## config.mk

```make
export PLATFORM = asap7
export DESIGN_NAME = gray_updown_counter_flat
export DESIGN_NICKNAME = d
export VERILOG_FILES = /design/src/rtl/gray_updown_counter_if.sv /design/src/rtl/gray_updown_counter.sv /design/src/flat_wrapper.sv
export SDC_FILE = /design/constraint.sdc
export NUM_CORES = 1
export LEC_CHECK = 0
export ABC_AREA = 1
export BUFFER_PORTS_ARGS = -buffer_cell BUFx2_ASAP7_75t_R
export CORE_MARGIN = 0.5
export CORE_UTILIZATION = 23
export CORNER = TC
export DETAILED_ROUTE_END_ITERATION = 7
export PLACE_DENSITY = 0.42
export SLEW_MARGIN = 20
export SYNTH_ARGS = -nofsm -noshare
export SYNTH_HDL_FRONTEND = slang
export SYNTH_SLANG_ARGS = --single-unit
export TNS_END_PERCENT = 50
```

## constraint.sdc

```tcl
# times in ps, capacitances in fF
create_clock -name Clk -period 540 [get_ports Clk]
set_clock_uncertainty 5 [all_clocks]
set_input_delay 54 -clock Clk [delete_from_list [all_inputs] [get_ports Clk]]
set_output_delay 54 -clock Clk [all_outputs]
set_load 10 [all_outputs]
```

## src/rtl/gray_updown_counter_if.sv

```systemverilog
// Control and status bundle for gray_updown_counter: step/load controls in,
// registered binary/Gray count and flags out.
interface gray_updown_counter_if #(
  parameter int COUNTER_WIDTH = 4
);
  logic                     Enable_in;
  logic                     Up_in;
  logic                     Load_in;
  logic [COUNTER_WIDTH-1:0] LoadValue_in;
  logic [COUNTER_WIDTH-1:0] BinaryCount_out;
  logic [COUNTER_WIDTH-1:0] GrayCount_out;
  logic [COUNTER_WIDTH-1:0] GrayCountNext_out;
  logic [COUNTER_WIDTH-1:0] GrayCountPrev_out;
  logic                     Wrap_out;
  logic                     AtMax_out;
  logic                     AtMin_out;

  modport master (
    output Enable_in, Up_in, Load_in, LoadValue_in,
    input  BinaryCount_out, GrayCount_out, GrayCountNext_out, GrayCountPrev_out,
    input  Wrap_out, AtMax_out, AtMin_out
  );

  modport slave (
    input  Enable_in, Up_in, Load_in, LoadValue_in,
    output BinaryCount_out, GrayCount_out, GrayCountNext_out, GrayCountPrev_out,
    output Wrap_out, AtMax_out, AtMin_out
  );
endinterface

```

## src/rtl/gray_updown_counter.sv

```systemverilog
// Up/down binary counter with registered Gray encodings of the count and both
// modular neighbours, plus wrap and terminal-count flags, for CDC FIFO pointers.
module gray_updown_counter #(
  parameter int COUNTER_WIDTH = 4,
  parameter int RESET_VALUE   = 0,
  parameter bit SATURATE      = 1'b0
) (
  input  logic                   Clk,
  input  logic                   Reset_in,
  gray_updown_counter_if.slave   cnt_if
);

  localparam logic [COUNTER_WIDTH-1:0] MAX_VAL = {COUNTER_WIDTH{1'b1}};
  localparam logic [COUNTER_WIDTH-1:0] ONE     = COUNTER_WIDTH'(1);
  localparam logic [COUNTER_WIDTH-1:0] RST_VAL = COUNTER_WIDTH'(RESET_VALUE);

  function automatic logic [COUNTER_WIDTH-1:0] to_gray(input logic [COUNTER_WIDTH-1:0] x);
    return x ^ (x >> 1);
  endfunction

  logic [COUNTER_WIDTH-1:0] bin_q;
  logic [COUNTER_WIDTH-1:0] bin_nxt;
  logic                     wrap_nxt;
  logic [COUNTER_WIDTH-1:0] gray_q;
  logic [COUNTER_WIDTH-1:0] gray_next_q;
  logic [COUNTER_WIDTH-1:0] gray_prev_q;
  logic                     wrap_q;
  logic                     at_max_q;
  logic                     at_min_q;

  always_comb begin
    bin_nxt  = bin_q;
    wrap_nxt = 1'b0;
    if (Reset_in) begin
      bin_nxt = RST_VAL;
    end else if (cnt_if.Load_in) begin
      bin_nxt = cnt_if.LoadValue_in;
    end else if (cnt_if.Enable_in) begin
      if (cnt_if.Up_in) begin
        if (bin_q != MAX_VAL) begin
          bin_nxt = bin_q + ONE;
        end else if (!SATURATE) begin
          bin_nxt  = '0;
          wrap_nxt = 1'b1;
        end
      end else begin
        if (bin_q != '0) begin
          bin_nxt = bin_q - ONE;
        end else if (!SATURATE) begin
          bin_nxt  = MAX_VAL;
          wrap_nxt = 1'b1;
        end
      end
    end
  end

  // Every output is re-derived from bin_nxt so all of them describe the same count.
  always_ff @(posedge Clk) begin
    bin_q       <= bin_nxt;
    gray_q      <= to_gray(bin_nxt);
    gray_next_q <= to_gray(bin_nxt + ONE);
    gray_prev_q <= to_gray(bin_nxt - ONE);
    wrap_q      <= wrap_nxt;
    at_max_q    <= (bin_nxt == MAX_VAL);
    at_min_q    <= (bin_nxt == '0);
  end

  assign cnt_if.BinaryCount_out   = bin_q;
  assign cnt_if.GrayCount_out     = gray_q;
  assign cnt_if.GrayCountNext_out = gray_next_q;
  assign cnt_if.GrayCountPrev_out = gray_prev_q;
  assign cnt_if.Wrap_out          = wrap_q;
  assign cnt_if.AtMax_out         = at_max_q;
  assign cnt_if.AtMin_out         = at_min_q;

endmodule
```

## src/flat_wrapper.sv

```systemverilog
// flat-port wrapper written by rule: the top's interface ports become plain ports
module gray_updown_counter_flat 
#(
  parameter int COUNTER_WIDTH = 4,
  parameter int RESET_VALUE   = 0,
  parameter bit SATURATE      = 1'b0
)
  (Clk, Reset_in, cnt_if_Enable_in, cnt_if_Up_in, cnt_if_Load_in, cnt_if_LoadValue_in, cnt_if_BinaryCount_out, cnt_if_GrayCount_out, cnt_if_GrayCountNext_out, cnt_if_GrayCountPrev_out, cnt_if_Wrap_out, cnt_if_AtMax_out, cnt_if_AtMin_out);
  gray_updown_counter_if #(.COUNTER_WIDTH(COUNTER_WIDTH)) cnt_if_i ();
  input  logic Clk;
  input  logic Reset_in;
  input wire logic [$bits(cnt_if_i.Enable_in)-1:0] cnt_if_Enable_in;
  input wire logic [$bits(cnt_if_i.Up_in)-1:0] cnt_if_Up_in;
  input wire logic [$bits(cnt_if_i.Load_in)-1:0] cnt_if_Load_in;
  input wire logic [$bits(cnt_if_i.LoadValue_in)-1:0] cnt_if_LoadValue_in;
  output wire logic [$bits(cnt_if_i.BinaryCount_out)-1:0] cnt_if_BinaryCount_out;
  output wire logic [$bits(cnt_if_i.GrayCount_out)-1:0] cnt_if_GrayCount_out;
  output wire logic [$bits(cnt_if_i.GrayCountNext_out)-1:0] cnt_if_GrayCountNext_out;
  output wire logic [$bits(cnt_if_i.GrayCountPrev_out)-1:0] cnt_if_GrayCountPrev_out;
  output wire logic [$bits(cnt_if_i.Wrap_out)-1:0] cnt_if_Wrap_out;
  output wire logic [$bits(cnt_if_i.AtMax_out)-1:0] cnt_if_AtMax_out;
  output wire logic [$bits(cnt_if_i.AtMin_out)-1:0] cnt_if_AtMin_out;
  assign cnt_if_i.Enable_in = cnt_if_Enable_in;
  assign cnt_if_i.Up_in = cnt_if_Up_in;
  assign cnt_if_i.Load_in = cnt_if_Load_in;
  assign cnt_if_i.LoadValue_in = cnt_if_LoadValue_in;
  assign cnt_if_BinaryCount_out = cnt_if_i.BinaryCount_out;
  assign cnt_if_GrayCount_out = cnt_if_i.GrayCount_out;
  assign cnt_if_GrayCountNext_out = cnt_if_i.GrayCountNext_out;
  assign cnt_if_GrayCountPrev_out = cnt_if_i.GrayCountPrev_out;
  assign cnt_if_Wrap_out = cnt_if_i.Wrap_out;
  assign cnt_if_AtMax_out = cnt_if_i.AtMax_out;
  assign cnt_if_AtMin_out = cnt_if_i.AtMin_out;
  gray_updown_counter #(.COUNTER_WIDTH(COUNTER_WIDTH), .RESET_VALUE(RESET_VALUE), .SATURATE(SATURATE)) u_core (.Clk(Clk), .Reset_in(Reset_in), .cnt_if(cnt_if_i));
endmodule
```

# --- Word level (Yosys, flattened, before mapping) ---
# Cells that the tools add are included.
op_classes:
  reduce_logical: 3
  n_eq_ne: 2
  shift: 0
  bitwise_logic: 4
  mul: 0
  n_lt_le_gt_ge: 0
  muxes: 9
  addsub: 4
  n_div: 0
op_table:
  columns: ["cell", "count"]
  rows:
  - ["$mux 4", 6]
  - ["$xor 4x3->4", 3]
  - ["$add 4x1->4 const B", 2]
  - ["$sub 4x1->4 const B", 2]
  - ["$eq 4x4->1 const B", 1]
  - ["$logic_not 4->1", 1]
  - ["$ne 4x4->1 const B", 1]
  - ["$reduce_bool 4->1", 1]
  - ["$mux 1", 3]
  - ["$reduce_or 3->1", 1]
  - ["$not 1->1", 1]
word_totals:
  n_memories: 0
  inputBits: 9
  word_cells: 29
  ramBits: 0
  output_inout_bits: 19
  latch_bits: 0
  romBits: 0
  regBits: 19

# --- Depth between registers and ports, before layout ---
# Gate-level depths: netlist of the first run.
logic_depth:
  ltp_word: 8
  ltp_mapped: 11
  ltp_nobuf: 9

# --- Worst setup path after synthesis of the first run ---
# Ideal clock, no wire load.
synth_timing:
  path_type: "register to register"
  startpoint: "register u_core.bin_q[2], in the netlist u_core.cnt_if.BinaryCount_out[2]"
  endpoint: "register u_core.gray_prev_q[2], in the netlist u_core.cnt_if.GrayCountPrev_out[2]"
  slack_ps: 279.9
  n_path_buf: 1
  t_arrival_ps: 235.7
  path_stages_with_launch: 7
  required_ps: 515.6
  synth_period_minus_slack_ps: 260.1
  setup_ps: 19.4
  path_cell_list: "DFFHQNx1 > INVx1 > AOI21x1 > AOI21x1 > BUFx6f > NAND2x2 > XOR2x2"
synth_between:
  elab_chain_len: 8
  elab_cells_between_ends: 12
  cone_classes: "3 x add/sub; 1 x eq/ne; 6 x mux; 1 x bitwise; 1 x reduce/logical"
synth_rtl:
  columns: ["item", "line", "rtl"]
  rows:
  - ["start: declaration", "gray_updown_counter.sv:21", "logic [COUNTER_WIDTH-1:0] bin_q;"]
  - ["start signal: assignment", "gray_updown_counter.sv:59", "bin_q <= bin_nxt;"]
  - ["$sub 4x1->4 (tied with other cells)", "gray_updown_counter.sv:48", "bin_nxt = bin_q - ONE;"]
  - ["$mux 4 (on tied branches)", "gray_updown_counter.sv:47, gray_updown_counter.sv:40", null]
  - ["$mux 4", "gray_updown_counter.sv:39", "if (cnt_if.Up_in) begin"]
  - ["$mux 4 (*)", "gray_updown_counter.sv:38", "end else if (cnt_if.Enable_in) begin"]
  - ["$mux 4 (*)", "gray_updown_counter.sv:36", "end else if (cnt_if.Load_in) begin"]
  - ["$mux 4 (*)", "gray_updown_counter.sv:34", "if (Reset_in) begin"]
  - ["named net u_core.bin_nxt[2]", "gray_updown_counter.sv:22", "logic [COUNTER_WIDTH-1:0] bin_nxt;"]
  - ["$sub 4x1->4 (*)", "gray_updown_counter.sv:62", "gray_prev_q <= to_gray(bin_nxt - ONE);"]
  - ["$xor 4x3->4 (*)", "gray_updown_counter.sv:18", "return x ^ (x >> 1);"]
  - ["end signal: assignment", "gray_updown_counter.sv:62", null]
  - ["end: declaration", "gray_updown_counter.sv:26", "logic [COUNTER_WIDTH-1:0] gray_prev_q;"]
# The timed path passes the listed nets; every way through them passes the cells marked *.
# A chain may end at the register's enable or synchronous reset.

# --- Final worst setup path of the first run ---
layout_timing:
  startpoint: "register u_core.bin_q[0], in the netlist u_core.cnt_if.BinaryCount_out[0]"
  endpoint: "register u_core.gray_next_q[1], in the netlist u_core.cnt_if.GrayCountNext_out[1]"
layout_between:
  elab_chain_len: 8
  elab_cells_between_ends: 12
  cone_classes: "3 x add/sub; 1 x eq/ne; 6 x mux; 1 x bitwise; 1 x reduce/logical"
layout_rtl:
  columns: ["item", "line", "rtl"]
  rows:
  - ["$sub 4x1->4 (tied with other cells)", "gray_updown_counter.sv:48", null]
  - ["$mux 4 (on tied branches)", "gray_updown_counter.sv:47, gray_updown_counter.sv:40", null]
  - ["$mux 4", "gray_updown_counter.sv:39", null]
  - ["$mux 4 (*)", "gray_updown_counter.sv:38", null]
  - ["$mux 4 (*)", "gray_updown_counter.sv:36", null]
  - ["$mux 4 (*)", "gray_updown_counter.sv:34", null]
  - ["$add 4x1->4 (*)", "gray_updown_counter.sv:61", "gray_next_q <= to_gray(bin_nxt + ONE);"]
  - ["$xor 4x3->4 (*)", "gray_updown_counter.sv:18", null]
  - ["end signal: assignment", "gray_updown_counter.sv:61", null]
  - ["end: declaration", "gray_updown_counter.sv:25", "logic [COUNTER_WIDTH-1:0] gray_next_q;"]
# Every way passes the cells marked *; elsewhere a longest branch is shown, timed or not.

==> impl_metrics.ini, run 1 <==
[clock_network]
htreeDepth = 1
postCtsSetupBuffers = 0
cts_tree = built
cts-root-buf = BUFx2
numCtsBuffers = 3
clk_pin_slew_ps = 33
clk_path_buf_depth = 2
numClockSinks = 17
clk_latency_ps = 46
hold_buffers = 0
postCtsResizedCells = 0

[logic_synthesis]
yosys.area.top_type = DFFHQNx1
synth_nets = 134
synth_top_cells_by_area = DFFHQNx1 (32%), OAI21x1 (9.7%), AOI21x1 (8.2%), INVx1 (7.0%), NOR2x1 (5.1%)
yosysMostFrequentCell = INVx1
syn_avg_cell_area_um2 = 0.125
synth_cell_type_count = 25
ys_ff_latch = 17
ys.flop_type = DFFHQNx1
synth_cells = 125
syn_area_um2 = 15.6
synth_commonest_cells = INVx1 (25), DFFHQNx1 (17), OAI21x1 (13), AOI21x1 (11), NOR2x1 (9)
synth-seq-area-share_pct = 31.8
ys_async_sr_fraction_pct = 0
synth.top_cell.area_share_pct = 31.8
ys_warn_count = 1

[route]
wl_per_cell_um = 1.14
drt_iter0_drc = 9
routed_wl_um = 238
ant_nets = 0
routed-via-count = 907
drcViolationCount = 0
drtPass1Iterations = 2
viasPerCell = 4.36

[setup_path]
r2r-end = u_core.cnt_if.GrayCountNext_out[1]
rr_worst_depth = 9
r2r_slack_ps = 231
slowest_stage = DFFHQNx1
cp.arrival_ps = 337
cp.required_ps = 569
startpoint_type = flip-flop
cp_num_buf_inv = 2
crit_chain = INVx6 > OAI21x1 > NAND2x1 > NOR2x1 > NAND2x1 > AOI21x1 > NOR2x2 > INVx1 > AND2x2
max_stage_delay_ps = 96
crit_type = reg -> reg
crit_cells = 9
r2r_start = u_core.cnt_if.BinaryCount_out[0]
end_kind = flip-flop
crit_family = flip-flops
cpMostUsedCell = NAND2x1
cp_max_fo = 7

[finish]
num_antenna_cells = 0
design_area_um2 = 18.7
area_delta_synth_final_pct = 19.9
drive_above_1_share_pct = 37.2
nets = 158

[placed_design]
dpl.hpwl_um = 210
io_buffers = 27
place_area_um2 = 18.2
place_congestion = 0.492

[grt]
grt_use_total_pct = 3.86
grt_pass1_vias = 940
overflow = 0
grt_max_degree = 11
grt_pass1_wl_um = 416

[sta]
fin_tns_setup_ps = 0
fin_crit_sh_pct = 57.2
fmax_mhz = 3240
worst_pin_slew_ps = 94.9
rsz0062_at_grt = false
setup_viol = 0
report.final.hold_viol_count = 0
maxSlewViolCount = 0
relSlewSlack_pct = 70.3
min_period_ps = 309

[floorplanning]
io_pins = 28
die_area_um2 = 85.2
initial_core_util_pct = 23.6
fp.dieH_um = 9.23
die_w_um = 9.23
core_um2 = 66.0
num_rows = 30

[power_and_ir_drop]
peakVddDrop_mv = 1.08
cellPowerDensity_nw_per_um2 = 6330
p_leak_nw = 13.5
power_w = 0.000118

[hold_path]
hold_depth = 3
hp-class = in -> reg
hold-path-endpoint = u_core.cnt_if.GrayCountNext_out[0]
hold_path.startpoint = cnt_if_LoadValue_in[1]

[job]
max_cap_viol_count = 0

[run_status]
status = finished clean
==> per-layer routing <==
| metal | track usage, % | vias to the layer above | routed length [um] |
|---|---|---|---|
| M1 | - | 411 | - |
| M2 | 8.79 | 451 | 108 |
| M3 | 6.88 | 34 | 104 |
| M4 | 1.29 | 11 | 15 |
| M5 | 1.99 | 0 | 9 |
| M6 | 0 | 0 | 0 |
| M7 | 0 | - | 0 |
==> worst min-delay path, cell delays in order <==
cell	delay, ps
BUFx2	14
OA21x2	21
OAI21x1	10
==> sequential cells by signal (all words and copies together), names as in the netlist <==
name,flops
u_core.cnt_if.AtMax_out,1
u_core.cnt_if.AtMin_out,1
u_core.cnt_if.BinaryCount_out,3
u_core.cnt_if.GrayCountNext_out,4
u_core.cnt_if.GrayCountPrev_out,4
u_core.cnt_if.GrayCount_out,3
u_core.cnt_if.Wrap_out,1
==> area by class of cell <==
cell class,count,area (um2)
well taps,60,1.75
multi-input cells,69,8.03
inverters,31,1.53
clock buffers,4,0.423
fillers,335,47.4
repair buffers,27,1.97
flip-flops and latches,17,4.96
==> worst max path at each step <==
| stage | from | to | slack, ps |
|---|---|---|---|
| 2_1_floorplan | u_core.cnt_if.BinaryCount_out[2] | u_core.cnt_if.GrayCountPrev_out[2] | 280 |
| 3_3_place_gp | u_core.cnt_if.BinaryCount_out[0] | u_core.cnt_if.GrayCountNext_out[1] | 242 |
| 3_5_place_dp | u_core.cnt_if.BinaryCount_out[0] | u_core.cnt_if.GrayCountNext_out[1] | 235 |
| 4_1_cts | u_core.cnt_if.BinaryCount_out[0] | u_core.cnt_if.GrayCountNext_out[1] | 229 |
| 5_1_grt | u_core.cnt_if.BinaryCount_out[0] | u_core.cnt_if.GrayCountNext_out[1] | 219 |
| 6_report | u_core.cnt_if.BinaryCount_out[0] | u_core.cnt_if.GrayCountNext_out[1] | 231 |
==> cell usage in the layout, fill, tap and decap left out, drive strengths merged <==
cell type	n
DFFHQN	17
OAI21	13
OA21	3
AO21	2
BUF	31
XNOR2	1
AND2	3
AND3	1
NAND2	13
OR3	1
AOI21	11
NOR2	11
XOR2	7
INV	31
NAND3	3
==> cells by family after synthesis <==
logic type,synth area share [%]
AO/OA/AOI/OAI,21.1
buffers and inverters,16.6
flip-flops,31.8
XOR/XNOR,8.52
AND/OR/NAND/NOR,22.0
==> stage by stage <==
stage               setup slack [ps]  std cells  hold WS (ps)  util (%)
finish                           231        208          31.1      28.3
global route                     219        208          28.4      28.3
CTS                              229        208          29.6      28.3
detailed placement               235        204          73.5      27.6
global placement                 242        204          73.4      27.6
floorplan                        280        125          67.3         -
==> power breakdown <==
part           internal [W]  total [W]  switching [W]  leakage (nW)
logic             0.0000136  0.0000466      0.0000330          9.12
clock network     0.0000135  0.0000258      0.0000123         0.512
registers         0.0000428  0.0000457     0.00000292          3.87
No activity file was read; power rests on OpenSTA's default activity.
==> inputs of run 2 (changes only) <==
Clock period 540 ps to 286 ps, I/O delays scaled along.
==> impl_metrics.ini, run 2 (synthesis results as in run 1) <==
[setup_path]
cp.arrival_ps = 305
startpoint_type = flip-flop
crit_type = reg -> reg
end_kind = flip-flop
cp_max_fo = 5
cp.required_ps = 314

[clock_network]
numCtsBuffers = 3
cts-root-buf = BUFx2
clk_pin_slew_ps = 33
htreeDepth = 1
cts_tree = built
clk_latency_ps = 45
hold_buffers = 0
clk_path_buf_depth = 2
numClockSinks = 17

[floorplanning]
io_pins = 28
initial_core_util_pct = 23.6
die_w_um = 9.23
fp.dieH_um = 9.23
num_rows = 30
core_um2 = 66.0
die_area_um2 = 85.2

[route]
wl_per_cell_um = 1.12
routed-via-count = 920
routed_wl_um = 240
drcViolationCount = 0
m2_length_um = 101
wl_m3_um = 113
viasPerCell = 4.30
wl_m4_um = 18
ant_nets = 0
drtPass1Iterations = 2
drt_iter0_drc = 2

[finish]
drive_above_1_share_pct = 40.9
nFillCells = 335
area_delta_synth_final_pct = 24.1
mostFrequentLayoutCell = BUFx2
nets = 164
seq_area_um2 = 4.97
finalNonFillerCells = 214
final_cell_mix = BUFx2 (30), INVx1 (25), DFFHQNx1 (16), OAI21x1 (13), AOI21x1 (11)
num_antenna_cells = 0
multiInputGateArea_um2 = 8.09

[sta]
fin_crit_sh_pct = 96.8
report.final.hold_viol_count = 0
relSlewSlack_pct = 81.7
min_period_ps = 277
whs_ps = 4.95
setup_viol = 0
maxSlewViolCount = 0
worst_pin_slew_ps = 58.6
fmax_mhz = 3610
rsz0062_at_grt = true

[grt]
grt_use_total_pct = 3.81
grt_pass1_vias = 935
grt_max_degree = 11
grt_pass1_wl_um = 414
overflow = 0

[run_status]
status = finished clean

[placed_design]
dpl.hpwl_um = 214
io_buffers = 27
place_congestion = 0.493
dpl.cell_count = 209

[power_and_ir_drop]
cellPowerDensity_nw_per_um2 = 11700
p_leak_nw = 14.5
peakVddDrop_mv = 1.76

[job]
max_cap_viol_count = 0

[hold_path]
hp-class = in -> reg
-- run 2: cell count changes in the layout (fill, tap and decap cells not counted) --
cell | previous run | this run
BUFx3 | 0 | 5
BUFx6f | 0 | 1
DFFHQNx1 | 17 | 16
DFFHQNx2 | 0 | 1
NAND2x1 | 8 | 7
NAND2x2 | 5 | 6
-- run 2: cell type report --
| class | instances | area share (%) |
|---|---|---|
| Sequential cell | 17 | 25.7 |
| Clock buffer | 4 | 2.19 |
| Multi-Input combinational cell | 69 | 41.9 |
| Inverter | 31 | 7.92 |
| Timing Repair Buffer | 33 | 13.2 |
| Tap cell | 60 | 9.06 |
-- run 2: repair_timing --
item | in CTS | in global routing
setup buffers | 0 | 2
gates resized for setup | 0 | 3
setup endpoints to repair | 0 | 5
-- run 2: routing by layer --
metal	part of all wire (%)	vias to the layer above	GRT usage [%]
M2	42	456	8.18
M7	0	-	0
M4	7.5	9	1.24
M1	-	423	-
M6	0	0	0
M3	47	32	7.50
M5	2.9	0	1.59
-- run 2: power breakdown --
group	total, W	switching (W)	internal (W)	leakage [nW]
Clock	0.0000484	0.0000229	0.0000254	0.512
Sequential	0.0000850	0.00000413	0.0000809	3.92
Combinational	0.0000929	0.0000645	0.0000284	10.0
-- run 2: metrics by stage --
stage / TNS [ps] / total power (W) / cell area, um2 / utilization, % / worst slack (ps)
after floorplan: 0 / 0.000168 / 15.6 / - / 25.9
after global placement: 0 / 0.000180 / 18.7 / 28.3 / 9.53
after detailed placement: 0 / 0.000180 / 18.7 / 28.3 / 5.36
after CTS: 0 / 0.000227 / 19.1 / 28.9 / 3.05
after global routing: -0.512 / 0.000234 / 19.3 / 29.2 / -0.512
final: 0 / 0.000226 / 19.3 / 29.2 / 9.01
-- run 2: worst max-delay path, cell delays in order (launching register included) --
cell and delay (ps):
DFFHQNx1 76, BUFx6f 32, XOR2x1 31, NAND3x1 20, AOI21x1 14, OAI21x1 32, NOR2x2 21, INVx1 12
AND2x2 20
-- run 2: worst paths after layout --
kind | startpoint | cells after the start | slack [ps] | end
worst min register to register | u_core.cnt_if.BinaryCount_out[3] | 2 | 72 | u_core.cnt_if.Wrap_out
worst min-delay path | cnt_if_LoadValue_in[1] | 3 | 5 | u_core.cnt_if.GrayCountNext_out[0]
worst max register to register | u_core.cnt_if.BinaryCount_out[0] | 8 | 9 | u_core.cnt_if.GrayCountNext_out[1]
worst max-delay path | u_core.cnt_if.BinaryCount_out[0] | 8 | 9 | u_core.cnt_if.GrayCountNext_out[1]
==> inputs of run 3 (changes only) <==
Settings changed: GPL_TIMING_DRIVEN set to 0.
==> impl_metrics.ini, run 3 (synthesis results as in run 1) <==
[grt]
grt_pass1_wl_um = 393
grt_pass1_vias = 881
grt_use_total_pct = 3.63
grt_max_degree = 11
overflow = 0

[route]
wl_m4_um = 19
viasPerCell = 4.38
drcViolationCount = 0
drtPass1Iterations = 2
routed-via-count = 932
drt_iter0_drc = 11
ant_nets = 0
wl_m3_um = 100
routed_wl_um = 232
maxUsedRoutingLayer = M5
wl_per_cell_um = 1.09
m2_length_um = 102

[setup_path]
end_kind = flip-flop
crit_cells = 11
startpoint_type = flip-flop
crit_end = u_core.cnt_if.GrayCountNext_out[1]
startpoint = u_core.cnt_if.BinaryCount_out[0]
crit_chain = BUFx6f > INVx6 > OAI21x1 > NAND2x1 > NOR2x1 > NAND2x1 > AOI21x1 > BUFx6f > NOR2x2 > INVx1 > AND2x2
crit_type = reg -> reg
crit_family = simple AND/OR/NAND/NOR gates
r2r_start = u_core.cnt_if.BinaryCount_out[0]
r2r-end = u_core.cnt_if.GrayCountNext_out[1]
r2r_slack_ps = 20
cp.required_ps = 315
cp_max_fo = 7
max_stage_delay_ps = 60
cp_num_buf_inv = 4
cp.arrival_ps = 294
slowest_stage = DFFHQNx1
rr_worst_depth = 11

[clock_network]
numClockSinks = 17
clk_pin_slew_ps = 31
postCtsSetupBuffers = 0
cts_tree = built
cts-root-buf = BUFx2
clk_latency_ps = 45
postCtsResizedCells = 0
hold_buffers = 0
clk_path_buf_depth = 2
numCtsBuffers = 3
htreeDepth = 1

[floorplanning]
num_rows = 30
initial_core_util_pct = 23.6
fp.dieH_um = 9.23
die_w_um = 9.23
core_um2 = 66.0
io_pins = 28
die_area_um2 = 85.2

[finish]
nets = 163
post-route-util_pct = 29.5
area_delta_synth_final_pct = 25.2
finalNonFillerCells = 213
mostFrequentLayoutCell = BUFx2
drive_above_1_share_pct = 39.2
final_cell_mix = BUFx2 (29), INVx1 (25), DFFHQNx1 (17), OAI21x1 (13), AOI21x1 (11)
num_antenna_cells = 0

[placed_design]
dpl.hpwl_um = 201
dpl.cell_count = 209
place_ws_ps = 23.4
io_buffers = 24
place_congestion = 0.491

[power_and_ir_drop]
p_leak_nw = 14.9
peakVddDrop_mv = 1.93
cellPowerDensity_nw_per_um2 = 11600

[sta]
fin_crit_sh_pct = 92.9
relSlewSlack_pct = 81.5
fin_tns_setup_ps = 0
setup_viol = 0
layout_setup_ws_ps = 20.3
worst_pin_slew_ps = 59.3
fmax_mhz = 3760
min_period_ps = 266
maxSlewViolCount = 0
report.final.hold_viol_count = 0
rsz0062_at_grt = false

[run_status]
status = finished clean

[job]
max_cap_viol_count = 0

[hold_path]
hp-class = in -> reg
[run 3: changes by cell type in the layout (fill, tap and decap cells not counted), sizes merged]
cell and delta:
BUF -1
[run 3: final cells by class]
cell class,count,area (um2)
well taps,60,1.75
multi-input cells,69,8.03
repair buffers,24,1.75
clock buffers,4,0.423
fillers,328,46.6
flip-flops and latches,17,4.96
inverters,31,1.53
plain buffers,8,1.05
[run 3: per-layer routing]
metal	up-vias	global-route usage, %
M4	9	1.48
M6	0	0
M5	0	1.84
M1	421	-
M2	468	8.42
M7	-	0
M3	34	6.15
[run 3: how the worst min path moves through the flow]
stage | from | to | slack (ps) | depth (start not counted)
after floorplan | cnt_if_LoadValue_in[1] | u_core.cnt_if.GrayCountNext_out[0] | 42 | 2
after global placement | cnt_if_LoadValue_in[1] | u_core.cnt_if.GrayCountNext_out[0] | 60 | 3
after detailed placement | cnt_if_LoadValue_in[1] | u_core.cnt_if.GrayCountNext_out[0] | 60 | 3
after CTS | cnt_if_LoadValue_in[1] | u_core.cnt_if.GrayCountNext_out[0] | 6 | 3
after global routing | cnt_if_LoadValue_in[1] | u_core.cnt_if.GrayCountNext_out[0] | 5 | 3
final | cnt_if_LoadValue_in[1] | u_core.cnt_if.GrayCountNext_out[0] | 6 | 3
[run 3: tightest hold or removal path, stage by stage]
cell,delay [ps]
BUFx2,13
OA21x2,21
OAI21x1,9
[run 3: metrics by stage]
step           hold WS, ps  area [um2]  total power, W
6_report              5.53        19.5        0.000226
5_1_grt               4.64        19.5        0.000233
4_1_cts               5.65        19.5        0.000228
3_5_place_dp          59.8        19.1        0.000182
3_3_place_gp          60.0        19.1        0.000182
2_1_floorplan         41.9        15.6        0.000168
[run 3: power breakdown]
part           switching (W)  internal (W)  leakage (nW)
Clock              0.0000223     0.0000254         0.512
Sequential        0.00000330     0.0000808          3.87
Combinational      0.0000650     0.0000295          10.5
Total              0.0000905      0.000136          14.9
